[src/rtl/pi_pkg.sv]
// Shared definitions for the pi slice engine.
//   - state_e     : frame FSM states
//   - pi_h        : centre offset H = (N+1)/2; also the inverse of 2 modulo odd N
//   - pi_idx      : lane (x,y) -> bit index row*N+col
//   - pi_fwd_dst  : bit index an input lane lands on under the forward map
//   - pi_inv_dst  : bit index an input lane lands on under the inverse map
package pi_pkg;

  typedef enum logic [0:0] {StIdle, StActive} state_e;

  function automatic int unsigned pi_h(input int unsigned n);
    return (n + 1) / 2;
  endfunction

  // Lane (0,0) sits at the middle of the plane.
  function automatic int unsigned pi_idx(input int unsigned n, input int unsigned x,
                                         input int unsigned y);
    int unsigned h;
    h = pi_h(n);
    return ((y + n - h) % n) * n + ((x + n - h) % n);
  endfunction

  // in(x,y) -> out(y, (2x+3y) mod n)
  function automatic int unsigned pi_fwd_dst(input int unsigned n, input int unsigned x,
                                             input int unsigned y);
    return pi_idx(n, y, (2 * x + 3 * y) % n);
  endfunction

  // in(a,b) -> out(x,a) with 2x+3a == b (mod n); H is the inverse of 2 so x = (b-3a)*H.
  function automatic int unsigned pi_inv_dst(input int unsigned n, input int unsigned a,
                                             input int unsigned b);
    int unsigned x;
    x = (((b + 3 * (n - a)) % n) * pi_h(n)) % n;
    return pi_idx(n, x, a);
  endfunction

endpackage

[src/rtl/pi_slice_engine_if.sv]
// Streaming bus of the pi slice engine: one valid/ready input channel carrying a slice and
// one valid/ready output channel carrying the permuted slice plus an end-of-frame tag.
//   master : producer/consumer side (drives in_*, out_ready)
//   slave  : engine side (drives in_ready, out_*)
interface pi_slice_engine_if #(
  parameter int unsigned N = 5
) ();

  logic           in_valid;
  logic           in_ready;
  logic [N*N-1:0] in_data;
  logic           out_valid;
  logic           out_ready;
  logic [N*N-1:0] out_data;
  logic           out_last;

  modport master (
    output in_valid, in_data, out_ready,
    input  in_ready, out_valid, out_data, out_last
  );

  modport slave (
    input  in_valid, in_data, out_ready,
    output in_ready, out_valid, out_data, out_last
  );

endinterface

[src/rtl/pi_slice_map.sv]
// Combinational lane permutation of one N*N slice.
//   slice_i : input slice, bit index row*N+col
//   mode_i  : 0 forward map, 1 inverse map
//   slice_o : permuted slice
// Macro PI_SLICE_INVERSE_EN: when undefined only the forward map is built and mode_i is ignored.
module pi_slice_map
  import pi_pkg::*;
#(
  parameter int unsigned N = 5
) (
  input  logic [N*N-1:0] slice_i,
  input  logic           mode_i,
  output logic [N*N-1:0] slice_o
);

  localparam int unsigned W    = N * N;
  localparam int unsigned IdxW = $clog2(W);

  logic [W-1:0] fwd;

  always_comb begin
    fwd = '0;
    for (int unsigned y = 0; y < N; y++) begin
      for (int unsigned x = 0; x < N; x++) begin
        fwd[IdxW'(pi_fwd_dst(N, x, y))] = slice_i[IdxW'(pi_idx(N, x, y))];
      end
    end
  end

`ifdef PI_SLICE_INVERSE_EN
  logic [W-1:0] inv;

  always_comb begin
    inv = '0;
    for (int unsigned y = 0; y < N; y++) begin
      for (int unsigned x = 0; x < N; x++) begin
        inv[IdxW'(pi_inv_dst(N, x, y))] = slice_i[IdxW'(pi_idx(N, x, y))];
      end
    end
  end

  assign slice_o = mode_i ? inv : fwd;
`else
  logic unused_mode;
  assign unused_mode = mode_i;
  assign slice_o     = fwd;
`endif

endmodule

[src/rtl/pi_slice_engine.sv]
// Framed pi slice permutation engine: frame FSM, slice counter and a 2-entry output buffer
// around the combinational pi_slice_map.
//   clk, rst : clock, asynchronous active-high reset
//   mode     : 0 forward / 1 inverse, latched on the first slice of each frame
//   busy     : frame in progress or slices buffered
//   bus      : pi_slice_engine_if.slave (in_valid/in_ready/in_data,
//              out_valid/out_ready/out_data/out_last)
// Macro PI_SLICE_INVERSE_EN: when undefined mode is ignored and the latched mode is always 0.
module pi_slice_engine
  import pi_pkg::*;
#(
  parameter int unsigned N     = 5,
  parameter int unsigned DEPTH = 64
) (
  input  logic             clk,
  input  logic             rst,
  input  logic             mode,
  output logic             busy,
  pi_slice_engine_if.slave bus
);

  localparam int unsigned     W       = N * N;
  localparam int unsigned     CntW    = $clog2(DEPTH + 1);
  localparam logic [CntW-1:0] LastCnt = CntW'(DEPTH - 1);

  state_e          state_q, state_d;
  logic [CntW-1:0] cnt_q, cnt_d;
  logic            mode_q, mode_d;
  logic [1:0]      occ_q, occ_d;
  logic [W-1:0]    data0_q, data0_d, data1_q, data1_d;
  logic            last0_q, last0_d, last1_q, last1_d;

  logic         push, pop, tag_last, mode_in, frame_mode;
  logic [1:0]   occ_after_pop;
  logic [W-1:0] mapped;

`ifdef PI_SLICE_INVERSE_EN
  assign mode_in = mode;
`else
  logic unused_mode;
  assign unused_mode = mode;
  assign mode_in     = 1'b0;
`endif

  // The first slice of a frame uses the live mode; the rest use the latched one.
  assign frame_mode = (state_q == StIdle) ? mode_in : mode_q;

  pi_slice_map #(
    .N(N)
  ) u_map (
    .slice_i(bus.in_data),
    .mode_i (frame_mode),
    .slice_o(mapped)
  );

  // Entry 0 is the head and drives the output directly.
  assign bus.in_ready  = (occ_q != 2'd2);
  assign bus.out_valid = (occ_q != 2'd0);
  assign bus.out_data  = data0_q;
  assign bus.out_last  = last0_q & bus.out_valid;
  assign busy          = (state_q != StIdle) || (occ_q != 2'd0);

  assign push = bus.in_valid & bus.in_ready;
  assign pop  = bus.out_valid & bus.out_ready;

  always_comb begin
    state_d  = state_q;
    cnt_d    = cnt_q;
    mode_d   = mode_q;
    tag_last = 1'b0;
    if (push) begin
      unique case (state_q)
        StIdle: begin
          mode_d = frame_mode;
          if (DEPTH == 1) begin
            tag_last = 1'b1;
          end else begin
            cnt_d   = CntW'(1);
            state_d = StActive;
          end
        end
        StActive: begin
          if (cnt_q == LastCnt) begin
            tag_last = 1'b1;
            cnt_d    = '0;
            state_d  = StIdle;
          end else begin
            cnt_d = cnt_q + CntW'(1);
          end
        end
        default: state_d = StIdle;
      endcase
    end
  end

  // A pop shifts entry 1 forward; a push then fills the first free slot, so a simultaneous
  // push and pop at occupancy 1 lands the new slice straight in the head.
  always_comb begin
    data0_d       = data0_q;
    data1_d       = data1_q;
    last0_d       = last0_q;
    last1_d       = last1_q;
    occ_after_pop = occ_q - {1'b0, pop};
    if (pop) begin
      data0_d = data1_q;
      last0_d = last1_q;
    end
    if (push) begin
      if (occ_after_pop == 2'd0) begin
        data0_d = mapped;
        last0_d = tag_last;
      end else begin
        data1_d = mapped;
        last1_d = tag_last;
      end
    end
    occ_d = occ_after_pop + {1'b0, push};
  end

  always_ff @(posedge clk or posedge rst) begin
    if (rst) begin
      state_q <= StIdle;
      cnt_q   <= '0;
      mode_q  <= 1'b0;
      occ_q   <= 2'd0;
      data0_q <= '0;
      data1_q <= '0;
      last0_q <= 1'b0;
      last1_q <= 1'b0;
    end else begin
      state_q <= state_d;
      cnt_q   <= cnt_d;
      mode_q  <= mode_d;
      occ_q   <= occ_d;
      data0_q <= data0_d;
      data1_q <= data1_d;
      last0_q <= last0_d;
      last1_q <= last1_d;
    end
  end

endmodule

[src/flat_wrapper.sv]
// flat-port wrapper written by rule: the top's interface ports become plain ports
module pi_slice_engine_flat import pi_pkg::*;
#(
  parameter int unsigned N     = 5,
  parameter int unsigned DEPTH = 64
)
  (clk, rst, mode, busy, bus_in_valid, bus_in_data, bus_out_ready, bus_in_ready, bus_out_valid, bus_out_data, bus_out_last);
  pi_slice_engine_if #(.N(N)) bus_i ();
  input  logic clk;
  input  logic rst;
  input  logic mode;
  output logic busy;
  input wire logic [$bits(bus_i.in_valid)-1:0] bus_in_valid;
  input wire logic [$bits(bus_i.in_data)-1:0] bus_in_data;
  input wire logic [$bits(bus_i.out_ready)-1:0] bus_out_ready;
  output wire logic [$bits(bus_i.in_ready)-1:0] bus_in_ready;
  output wire logic [$bits(bus_i.out_valid)-1:0] bus_out_valid;
  output wire logic [$bits(bus_i.out_data)-1:0] bus_out_data;
  output wire logic [$bits(bus_i.out_last)-1:0] bus_out_last;
  assign bus_i.in_valid = bus_in_valid;
  assign bus_i.in_data = bus_in_data;
  assign bus_i.out_ready = bus_out_ready;
  assign bus_in_ready = bus_i.in_ready;
  assign bus_out_valid = bus_i.out_valid;
  assign bus_out_data = bus_i.out_data;
  assign bus_out_last = bus_i.out_last;
  pi_slice_engine #(.N(N), .DEPTH(DEPTH)) u_core (.clk(clk), .rst(rst), .mode(mode), .busy(busy), .bus(bus_i));
endmodule
[config.mk]
export PLATFORM = ihp-sg13g2
export DESIGN_NAME = pi_slice_engine_flat
export DESIGN_NICKNAME = d
export VERILOG_FILES = /design/src/rtl/pi_pkg.sv /design/src/rtl/pi_slice_engine_if.sv /design/src/rtl/pi_slice_map.sv /design/src/rtl/pi_slice_engine.sv /design/src/flat_wrapper.sv
export SDC_FILE = /design/constraint.sdc
export NUM_CORES = 1
export LEC_CHECK = 0
export BUFFER_PORTS_ARGS = -buffer_cell sg13g2_buf_2
export CAP_MARGIN = 20
export CORE_UTILIZATION = 60
export CTS_CLUSTER_SIZE = 6
export DETAILED_ROUTE_END_ITERATION = 8
export GPL_TIMING_DRIVEN = 0
export PLACE_DENSITY_LB_ADDON = 0.2
export SLEW_MARGIN = 40
export SYNTH_ARGS = -nofsm -noshare
export SYNTH_HDL_FRONTEND = slang
export SYNTH_SLANG_ARGS = --single-unit
[constraint.sdc]
create_clock -name clk -period 5.1 [get_ports clk]
set_clock_uncertainty 0.15 [all_clocks]
set_input_delay 0.51 -clock clk [delete_from_list [all_inputs] [get_ports clk]]
set_output_delay 0.51 -clock clk [all_outputs]
set_load 0.01 [all_outputs]
; Yosys cells after proc, flatten, opt, wreduce, memory -nomap -nowiden
; Cells that the tools add are included.
[op_classes]
n_eq_ne = 2
reduce_logical = 4
bitwise_logic = 5
mux = 12
addsub = 3
[op_table]
columns = operator, n
row1 = two-way mux 25 bit, 3
row2 = one-hot mux 7 bit (2 select lines), 1
row3 = adder 7 x 1 -> 7 bit (second input constant), 1
row4 = == test 7 x 6 -> 1 bit (second input constant), 1
row5 = two-way mux 7 bit, 1
row6 = two-way mux 1 bit, 6
row7 = AND 1 bit, 3
row8 = adder 2 x 1 -> 2 bit, 1
row9 = zero test 2 bit, 1
row10 = inequality test 2 bit (second input constant), 1
row11 = NOT 1 bit, 2
row12 = one-hot mux 1 bit (2 select lines), 1
row13 = AND reduction 2 bit, 1
row14 = nonzero test 2 bit, 1
row15 = subtractor 2 x 1 -> 2 bit, 1
row16 = logical OR 1 bit, 1
[word_totals]
elab_cells = 33
ff_bits = 62

; Logic depth before layout (Yosys ltp)
; Gate-level depths: netlist of the first run.
[depth]
word_depth = 6
ltp_mapped = 5
mapped_depth_nobuf = 4

; Modules after synthesis
; A second synthesis of the first run with hierarchy kept.
[unflattened]
cells_unflattened = 292
area_unflattened_um2 = 5740.7
[modules_own_cells]
columns = mod, cells_each, n_inst, area_per_inst_um2, seq_area_each_um2
row1 = pi_slice_engine, 267, 1, 5559.3, 3086.3
row2 = pi_slice_map, 25, 1, 181.4, 0.0

; Worst setup path after synthesis of the first run
; OpenSTA, ideal clock, no wires.
[synth_path]
path_kind = input-to-reg
startpoint = input port bus_out_ready
endpoint = register u_core.data0_q[10], in the netlist u_core.bus.out_data[10]
arrival_time_ps = 1019
path_slack_ps = 3809
setup_ps = 122
required_time_ps = 4828
cell_stages = 5
cell_sequence = o21ai_1 -> buf_8 -> buf_16 -> mux2_1 -> mux2_1
[synth_via]
elab_chain_len = 5
elab_cells_between_ends = 6
classes_between = add/sub (1) / mux (3) / bitwise (1) / reduce/logical (1)
[synth_lines]
columns = element, line_no
row1 = "start, declared", flat_wrapper.sv:15  ; input wire logic [$bits(bus_i.out_ready)-1:0] bus_out_ready;
row2 = AND 1 bit *, pi_slice_engine.sv:64  ; assign pop = bus.out_valid & bus.out_ready;
row3 = subtractor 2 x 1 -> 2 bit, pi_slice_engine.sv:103  ; occ_after_pop = occ_q - {1'b0, pop};
row4 = zero test 2 bit, pi_slice_engine.sv:109  ; if (occ_after_pop == 2'd0) begin
row5 = two-way mux 25 bit, pi_slice_engine.sv:109
row6 = two-way mux 25 bit *, pi_slice_engine.sv:108  ; if (push) begin
row7 = "end signal, assigned", pi_slice_engine.sv:135  ; data0_q <= data0_d;
row8 = "end, declared", pi_slice_engine.sv:30  ; logic [W-1:0] data0_q, data0_d, data1_q, data1_d;
; Mark *: on every way between the ends. The rest lies on a longest branch, timed or not.
; A chain may end at the register's enable or synchronous reset.

; Worst setup path in the final report of the first run
[layout_path]
startpoint = register u_core.occ_q[1]
endpoint = output port bus_in_ready
[layout_via]
elab_chain_len = 1
[layout_lines]
columns = element, line_no
row1 = "start, declared", pi_slice_engine.sv:29  ; logic [1:0] occ_q, occ_d;
row2 = "start signal, assigned", pi_slice_engine.sv:125  ; occ_q <= 2'd0;
row3 = "start signal, assigned", pi_slice_engine.sv:134  ; occ_q <= occ_d;
row4 = inequality test 2 bit, pi_slice_engine.sv:57  ; assign bus.in_ready = (occ_q != 2'd2);
row5 = "end, declared", flat_wrapper.sv:16  ; output wire logic [$bits(bus_i.in_ready)-1:0] bus_in_ready;
; Every way passes these cells.

==> results of run 1 <==
-- cell usage after synthesis (2+ instances only) --
cell type   n
mux2_1     76
and2_1      2
mux2_2      6
dfrbpq_1   62
inv_2       2
nand3_1     4
buf_4       2
a21oi_1    11
nor4_1      4
nand2_1     4
buf_16      2
nor3_1      2
o21ai_1     6
inv_1       7
buf_8       6
nor2b_1     4
-- final cells by class --
cell class              count  area [um2]  area share [%]
plain buffers              10       261.3           4.110
clock buffers              17       391.9           6.164
clock inverters             2       10.89          0.1712
inverters                   9       52.62          0.8276
multi-input cells         129        1956           30.76
flip-flops and latches     62        3037           47.77
repair buffers             75       647.7           10.19
-- registers in the layout (all words and copies together) (netlist names) --
register,flops
u_core.cnt_q,7
u_core.state_q,1
u_core.bus.out_data,25
u_core.last0_q,1
u_core.occ_q,2
u_core.data1_q,25
u_core.last1_q,1
-- cells by family after synthesis --
family | count (synthesis) | share of synthesized area (%)
compound gates | 18 | 3.179
buf+inv | 19 | 5.915
simple gates | 29 | 5.436
mux | 82 | 28.24
flops | 62 | 57.23
-- report_power, final --
| part | total [W] | internal (W) | switching [W] |
|---|---|---|---|
| Clock | 0.000366 | 0.000237 | 0.000129 |
| Sequential | 0.000966 | 0.000898 | 0.0000678 |
| Combinational | 0.000378 | 0.000239 | 0.000139 |
| Total | 0.00171 | 0.00137 | 0.000336 |
-- worst max path at each step --
| stage | startpoint | to |
|---|---|---|
| after detailed placement | bus_in_valid | u_core.data1_q[19]$_DFFE_PP0P_ |
| after global routing | u_core.occ_q[1]$_DFF_PP0_ | bus_in_ready |
| after CTS | u_core.occ_q[1]$_DFF_PP0_ | bus_in_ready |
| after floorplan | rst | u_core.bus.out_data[0]$_DFF_PP0_ |
| final | u_core.occ_q[1]$_DFF_PP0_ | bus_in_ready |
| after global placement | rst | u_core.bus.out_data[2]$_DFF_PP0_ |
-- per-stage QoR --
stage	instance area (um2)	utilization (%)	power (W)	hold WS, ps	setup slack, ps
after detailed placement	5955	70.13	0.001353	117.5	3340
after CTS	6358	74.87	0.001724	128.8	3133
after floorplan	5307	-	0.001220	105.2	3145
final	6358	74.87	0.001710	126.9	3140
after global placement	5824	68.59	0.001335	122.0	2729
after global routing	6358	74.87	0.001788	148.9	3017
-- metal layers --
metal / part of all wire, % / vias to the layer above / track usage [%]
Metal1: - / 990 / -
Metal2: 54 / 843 / 18.62
Metal3: 45 / 20 / 12.26
Metal4: 0.96 / 0 / 0
Metal5: 0 / - / 0
-- worst max-delay path, delay by kind of cell, from the launching register on --
family                 cells  cell delay [ps]
AND/OR/NAND/NOR            1              140
flip-flops                 1              260
buffers and inverters      5              560
==> metrics, run 1 <==
syn avg cell area=25.27 um2; reg2reg path depth=6; Distinct cells, synth=26; Reg-to-Reg Start=u_core.occ_q[0]$_DFF_PP0_; highest-delay cell along the critical path=dfrbpq_1; Synth Flop Type=dfrbpq_1; crit-path max FO=8; Hold-fix buffers, CTS=0; Yosys top cell by area=dfrbpq_1; max-fanout violation count=1; crit share post-route=38.43%; status=finished, violations left; Hold Path Stages=2; drt total wl=8.315 mm; drt first-iter violations=55; RSZ-0062 raised after global routing=no; Post-CTS Setup Bufs=0; Worst-Margin Slew=266.8 ps; # diodes=0; Top-Level Pins=59; HP Class=flip-flop to flip-flop; mapped cell area=5307 um2; Remaining Overflow, GRT=0; Power Density=around 270 nW/um2; RR Endpoint=u_core.bus.out_data[8]$_DFF_PP0_; FMAX=0.5102 GHz; commonest non-fill, non-tap cell in the layout=mux2_1; share of cells above drive strength 1=31.58%; failing checks=fanout limit; Detail Route Antenna Nets=0; CP most frequent cell=buf_1; Critical Path AT=1300 ps; Maximum Capacitance Violations=0; vias in the first global route=approximately 2100; root buf cell=buf_4; DR WL/cell=approximately 27 um; CTS tree=built; Post-Layout Cell Count=approximately 300; gpl congestion=around 0.49; Clock transition at path regs=30 ps; Leakage=about 190 nW; tap cells=0; Slew headroom=89.36%; crit start category=flip-flop; wire length on Metal2=4.490 mm; critical path class=flip-flop to primary output; post-CTS resize count=0; Pins Over Slew Limit=0; Clock Path Buffers=2; Overall Global Routing Usage=~7.5%; port bufs=57; startpoint of the worst hold path=u_core.cnt_q[6]$_DFFE_PP0P_; layout overhead on the synthesized area=19.79%; synthesized instance count=210; Max stage delay on crit path=260 ps; dpl cells=285; # setup viols final=0; CP Cell Sequence=nor2b_1 > buf_4 > buf_1 > inv_2 > buf_1 > buf_2; Fin. Hold Viols=0; DR vias/cell=6.095; largest net degree at the start of global routing=17; Fillers=about 340; core area=8491 um2; Num CTS Buffers=17; Row Count=24; Critical Path RT=4440 ps; Final min period=between 1500 and 2000 ps; final routed DRC violation total=0; die width=129.1 um; Metal4 wire length=80 um; Vias=~1900; FF-to-FF setup slack=3670 ps; DIE AREA=between 15000 and 20000 um2; die height=129.1 um; Mapped Nets=240; Worst Hold Endpoint=u_core.cnt_q[6]$_DFFE_PP0P_; most frequent cells in the layout=76 x mux2_1, 62 x dfrbpq_1, 57 x buf_2; Metal3 WL=3.744 mm; CTS sink cnt=between 60 and 70; synthesized flop and latch total=62; post-synthesis sequential area ratio=57.23%; Initial Utilization=62.50%; Pre-antenna DRT Iters=4; Synth top area share=57.23%; Clock Latency Late Sink=330 ps; first-pass GRT wire length=around 14 mm; initial antenna violation count=0; maximum vdd drop=approximately 2 mV; synth top area cells=dfrbpq_1 57%, mux2_1 26%, buf_8 2.7%; CP Capture Type=primary output; H-tree Lvls=4; setup_tns=0 ps; Post-DP HPWL=6.405 mm; Syn. warnings=1; Final nets=approximately 330
Note: power is estimated with default switching activity, not from simulation.
==> run 2: changes to the inputs <==
- CORE_UTILIZATION: 60 -> 50
- clock period: 5.1 -> 1.6 ns (I/O delays scaled with it)
==> run 2 against run 1 <==
Against the previous run:
- register-to-register slack lost 3500 ps
- cell count up 9.5%
- count of clock-buffer cells in the layout is the same
- non-clock buffer count grew 29
- wire length rose by 9.1%
- clock power increased to 3.2 times the previous value
- setup slack worse by 3000 ps
- via count rose by 6.0%
- sequential cell count did not move
- worst hold slack is essentially flat
- highest routed layer unchanged
- sequential share of layout area decreased by 3.3 points
- the flow still finishes with violations (fanout limit)
- die area is 14% higher
- critical endpoint unchanged
==> metrics, run 2 (synthesis results as in run 1) <==
status=finished, violations left; failing checks=fanout limit; share of cells above drive strength 1=30.03% (-1.5 points); Critical Path RT=1290 ps (-3150 ps); CP Capture Type=primary output; RSZ-0062 raised after global routing=no; Num CTS Buffers=17 (unchanged); pre-CTS setup slack=149.5 ps (-3190 ps); Detail Route Antenna Nets=0 (unchanged); FF-to-FF setup slack=160 ps (-3510 ps); CTS tree=built; maximum vdd drop=8.031 mV (+290%); HP Class=flip-flop to flip-flop; Critical Path AT=1170 ps (-130 ps); crit share post-route=between 90% and 100%; Reg-to-Reg Start=u_core.occ_q[0]$_DFF_PP0_; CP Cell Sequence=nor2b_1 > buf_4 > buf_2 > inv_2 > buf_2 > buf_2; final routed DRC violation total=0 (unchanged); vias in the first global route=2220 (+5.7%); layout overhead on the synthesized area=28.85%; DP Area=5957 um2 (about the same); gpl congestion=0.5137 (+5.4%); tap cells=0 (unchanged); Row Count=26 (+8.3%); drt total wl=9.068 mm (+9.1%); Post-DP HPWL=6.493 mm (+1.4%); # diodes=0 (unchanged); Max stage delay on crit path=230 ps (-30 ps); Worst-Margin Slew=293.0 ps (+26.19 ps); die width=138.0 um (+7.0%); Clock transition at path regs=30 ps (about the same); crit-path max FO=8 (unchanged); critical path endpoint=bus_in_ready; Setup crit start=u_core.occ_q[1]$_DFF_PP0_; highest-delay cell along the critical path=dfrbpq_2; largest net degree at the start of global routing=17 (unchanged); Clock Path Buffers=2 (unchanged); RR Endpoint=u_core.bus.out_data[24]$_DFF_PP0_; H-tree Lvls=4 (unchanged); FMAX=0.6775 GHz; Slew headroom=88.31% (-1.0 points); Sequential Area=3039 um2 (about the same); Power Density=806.3 nW/um2 (+200%); Clock Latency Late Sink=330 ps (about the same); DR WL/cell=27.23 um (-0.44%); CP most frequent cell=buf_2; root buf cell=buf_4; Top-Level Pins=59 (unchanged); critical path class=flip-flop to primary output; area of the multi-input gates=1956 um2 (unchanged); Pre-antenna DRT Iters=4 (unchanged); Final nets=363 (+8.7%); Fillers=444 (+31%); max-fanout violation count=1 (unchanged); Leakage=267.1 nW (+42%); CTS sink cnt=62 (unchanged); Initial Utilization=52.57% (-9.9 points); crit start category=flip-flop; Vias=1964 (+6.0%); dpl cells=285 (unchanged); final worst setup slack=124.0 ps (-3016 ps); commonest non-fill, non-tap cell in the layout=mux2_1; Maximum Capacitance Violations=0 (unchanged); Fin. Hold Viols=0 (unchanged); reg2reg path depth=6 (unchanged); DIE AREA=19050 um2 (+14%); core area=10100 um2 (+19%); drt first-iter violations=99 (+80%); most frequent cells in the layout=76 x mux2_1, 61 x dfrbpq_1, 59 x buf_2; # setup viols final=0 (unchanged); Overall Global Routing Usage=6.968% (-0.57 points); final instance area=6838 um2 (+7.6%); Post-Layout Cell Count=333 (+9.5%); Pins Over Slew Limit=0 (unchanged); die height=138.0 um (+7.0%); initial antenna violation count=0 (unchanged); DR vias/cell=5.898 (-3.2%); setup_tns=0 ps (unchanged); Remaining Overflow, GRT=0 (unchanged); Final min period=around 1500 ps; first-pass GRT wire length=14.66 mm (+8.4%); port bufs=57 (unchanged)
==> run 2: worst min path at each step <==
stage / startpoint / to / cells after the start
2_1_floorplan: bus_out_ready / u_core.occ_q[1]$_DFF_PP0_ / 1
3_3_place_gp: u_core.cnt_q[6]$_DFFE_PP0P_ / u_core.cnt_q[6]$_DFFE_PP0P_ / 2
3_5_place_dp: u_core.cnt_q[6]$_DFFE_PP0P_ / u_core.cnt_q[6]$_DFFE_PP0P_ / 2
4_1_cts: rst / u_core.data1_q[18]$_DFFE_PP0P_ / 3
5_1_grt: u_core.cnt_q[6]$_DFFE_PP0P_ / u_core.cnt_q[6]$_DFFE_PP0P_ / 2
6_report: u_core.cnt_q[6]$_DFFE_PP0P_ / u_core.cnt_q[6]$_DFFE_PP0P_ / 2
==> run 2: through the flow <==
step | total power (W) | util [%] | hold WS, ps
after global placement | 0.004257 | 57.71 | 126.0
after detailed placement | 0.004314 | 59.00 | 120.3
after floorplan | 0.003885 | - | 91.43
after CTS | 0.005550 | 67.54 | 1.023
final | 0.005514 | 67.74 | 127.3
after global routing | 0.005782 | 67.74 | 140.1
==> run 2: power breakdown <==
| group | switching (W) | internal [W] |
|---|---|---|
| sequential | 0.000220 | 0.00286 |
| combinational | 0.000448 | 0.000807 |
| clock | 0.000419 | 0.000755 |
==> run 2: layout make-up <==
type	count	area share, %
sequential	62	44.44
multi-input combinational	129	28.60
timing repair buffer	104	16.45
clock buffer	17	5.731
buffer	10	3.821
inverter	9	0.7960
clock inverter	2	0.1592
==> run 2: timing repair <==
item,4_1_cts,5_1_grt
setup endpoints to repair,1,1
hold buffers,28,1
setup buffers,0,0
pin swaps,0,0
resized for setup,1,2
hold endpoints to repair,53,1
==> run 2: layer usage <==
metal | global-route usage [%] | share of wire (%) | wire (um)
Metal5 | 0 | 0 | 0
Metal2 | 17.75 | 53 | 4818
Metal4 | 0 | 1.9 | 170
Metal3 | 10.97 | 45 | 4078
==> run 2: critical path, delay by kind of cell, from the launching register on <==
kind                   cells  cell delay [ps]
buffers and inverters      5              480
DFF                        1              230
and+or+nand+nor            1              120
==> run 3: changes to the inputs <==
- GPL_TIMING_DRIVEN: 0 -> not set
- clock period: 1.6 -> 1.32 ns (I/O delays scaled with it)
==> run 3 against run 2 <==
Against the previous run:
- critical path type unchanged
- combinational power rose by 18%
- total power grew 20%
- the flow still finishes with violations (fanout limit)
- setup slack got worse by 38 ps
==> metrics, run 3 (synthesis results as in run 1) <==
status=finished, violations left; failing checks=fanout limit; die height=138.0 um (unchanged); Final min period=1234 ps; Top Layer Used=Metal4; tap cells=0 (unchanged); startpoint of the worst hold path=u_core.cnt_q[6]$_DFFE_PP0P_; drt total wl=8.624 mm (-4.9%); Fin. Hold Viols=0 (unchanged); most frequent cells in the layout=76 x mux2_1, 66 x buf_2, 61 x dfrbpq_1; gpl congestion=0.5066 (-1.4%); core area=10100 um2 (unchanged); DP Area=5871 um2 (-1.4%); Critical Path AT=950 ps (-220 ps); final instance area=6759 um2 (-1.2%); Detail Route Antenna Nets=0 (unchanged); Crit path buffers/inverters=2 (-3); Post-DP HPWL=6.319 mm (-2.7%); H-tree Lvls=4 (unchanged); share of cells above drive strength 1=31.34% (+1.3 points); max-fanout violation count=1 (unchanged); CP Capture Type=primary output; DR WL/cell=25.74 um (-5.5%); Remaining Overflow, GRT=0 (unchanged); commonest non-fill, non-tap cell in the layout=mux2_1; wire length on Metal2=4.790 mm (-0.58%); RSZ-0062 raised after global routing=no; crit share post-route=93.51%; maximum vdd drop=8.926 mV (+11%); CTS sink cnt=62 (unchanged); root buf cell=buf_4; # diodes=0 (unchanged); Top-Level Pins=59 (unchanged); Num CTS Buffers=17 (unchanged); drt first-iter violations=73 (-26%); Setup crit start=u_core.occ_q[1]$_DFF_PP0_; die width=138.0 um (unchanged); # setup viols final=0 (unchanged); Metal4 wire length=54 um (-68%); Clock transition at path regs=30 ps (about the same); Final nets=365 (+0.55%); Clock Path Buffers=2 (unchanged); Worst-Margin Slew=293.9 ps (+0.8957 ps); highest-delay cell along the critical path=dfrbpq_1; Initial Utilization=52.57% (unchanged); Vias=1910 (-2.7%); Row Count=26 (unchanged); setup_tns=0 ps (unchanged); CTS tree=built; port bufs=57 (unchanged); Pre-antenna DRT Iters=4 (unchanged); Power Density=979.1 nW/um2 (+21%); critical path class=flip-flop to primary output; DR vias/cell=5.701 (-3.3%); Max stage delay on crit path=200 ps (-30 ps); crit start category=flip-flop; largest net degree at the start of global routing=17 (unchanged); vias in the first global route=2128 (-4.1%); crit-path max FO=5 (-3); WHS=129.2 ps (+1.987 ps); FMAX=approximately 0.81 GHz; Maximum Capacitance Violations=0 (unchanged); Clock Latency Late Sink=320 ps (about the same); Overall Global Routing Usage=6.507% (-0.46 points); Pins Over Slew Limit=0 (unchanged); Critical Path RT=1040 ps (-250 ps); DIE AREA=19050 um2 (unchanged); Slew headroom=88.28% (about the same); Leakage=268.6 nW (+0.54%); first-pass GRT wire length=13.85 mm (-5.5%); Crit path max-delay family=simple AND/OR/NAND/NOR gates; HP Class=flip-flop to flip-flop; Metal3 WL=3.779 mm (-7.3%); initial antenna violation count=0 (unchanged); layout overhead on the synthesized area=27.35%; Reg-to-Reg Start=u_core.occ_q[0]$_DFF_PP0_; FF-to-FF setup slack=110 ps (-50 ps); CP Cell Sequence=buf_2 > or2_2 > or2_1 > buf_2; final routed DRC violation total=0 (unchanged); CP most frequent cell=buf_2
==> run 3: through the flow <==
stage | power [W] | utilization, % | cells | worst slack, ps
floorplan | 0.004709 | - | 210 | 242.6
global placement | 0.005139 | 58.16 | 286 | 74.11
detailed placement | 0.005179 | 58.16 | 286 | 62.72
CTS | 0.006669 | 66.71 | 333 | 10.00
global route | 0.006936 | 66.95 | 335 | 3.646
finish | 0.006617 | 66.95 | 335 | 85.73
==> run 3: worst paths after layout <==
path	endpoint	cells after the start
worst max-delay path	busy	4
worst min-delay path	u_core.cnt_q[6]$_DFFE_PP0P_	2
worst max register to register	u_core.bus.out_data[23]$_DFF_PP0_	5
worst min register to register	u_core.cnt_q[6]$_DFFE_PP0P_	2
max in group asynchronous	u_core.data1_q[1]$_DFFE_PP0P_	5
min in group asynchronous	u_core.data1_q[21]$_DFFE_PP0P_	4
==> run 3: timing repair <==
| action | CTS | global route |
|---|---|---|
| setup buffers | 0 | 2 |
| endpoints found under the hold margin | 60 | 0 |
| cloned | 0 | 0 |
| resized for setup | 1 | 5 |
| endpoints found under the setup margin | 1 | 22 |
| hold buffers | 28 | 0 |
==> run 3: metal layers <==
layer,vias up,global-route usage [%]
Metal5,-,0
Metal1,1056,-
Metal3,14,10.11
Metal4,0,0
Metal2,840,16.76
==> run 3: layout make-up <==
class	count	area [um2]
clock buffers	17	391.9
clock inverters	2	10.89
fillers	451	3337
inverters	9	54.43
multi-input cells	129	1960
flip-flops and latches	62	3039
repair buffers	116	1303
==> run 3: where the power goes <==
part           internal [W]  switching [W]
clock network      0.000914       0.000497
registers           0.00347       0.000257
logic              0.000941       0.000536
==> run 3: worst register-to-register path, stage delays in order, from the launching register on <==
cell and delay (ps):
dfrbpq_2 220, o21ai_1 180, buf_2 160, buf_8 100
mux2_2 180, mux2_1 110
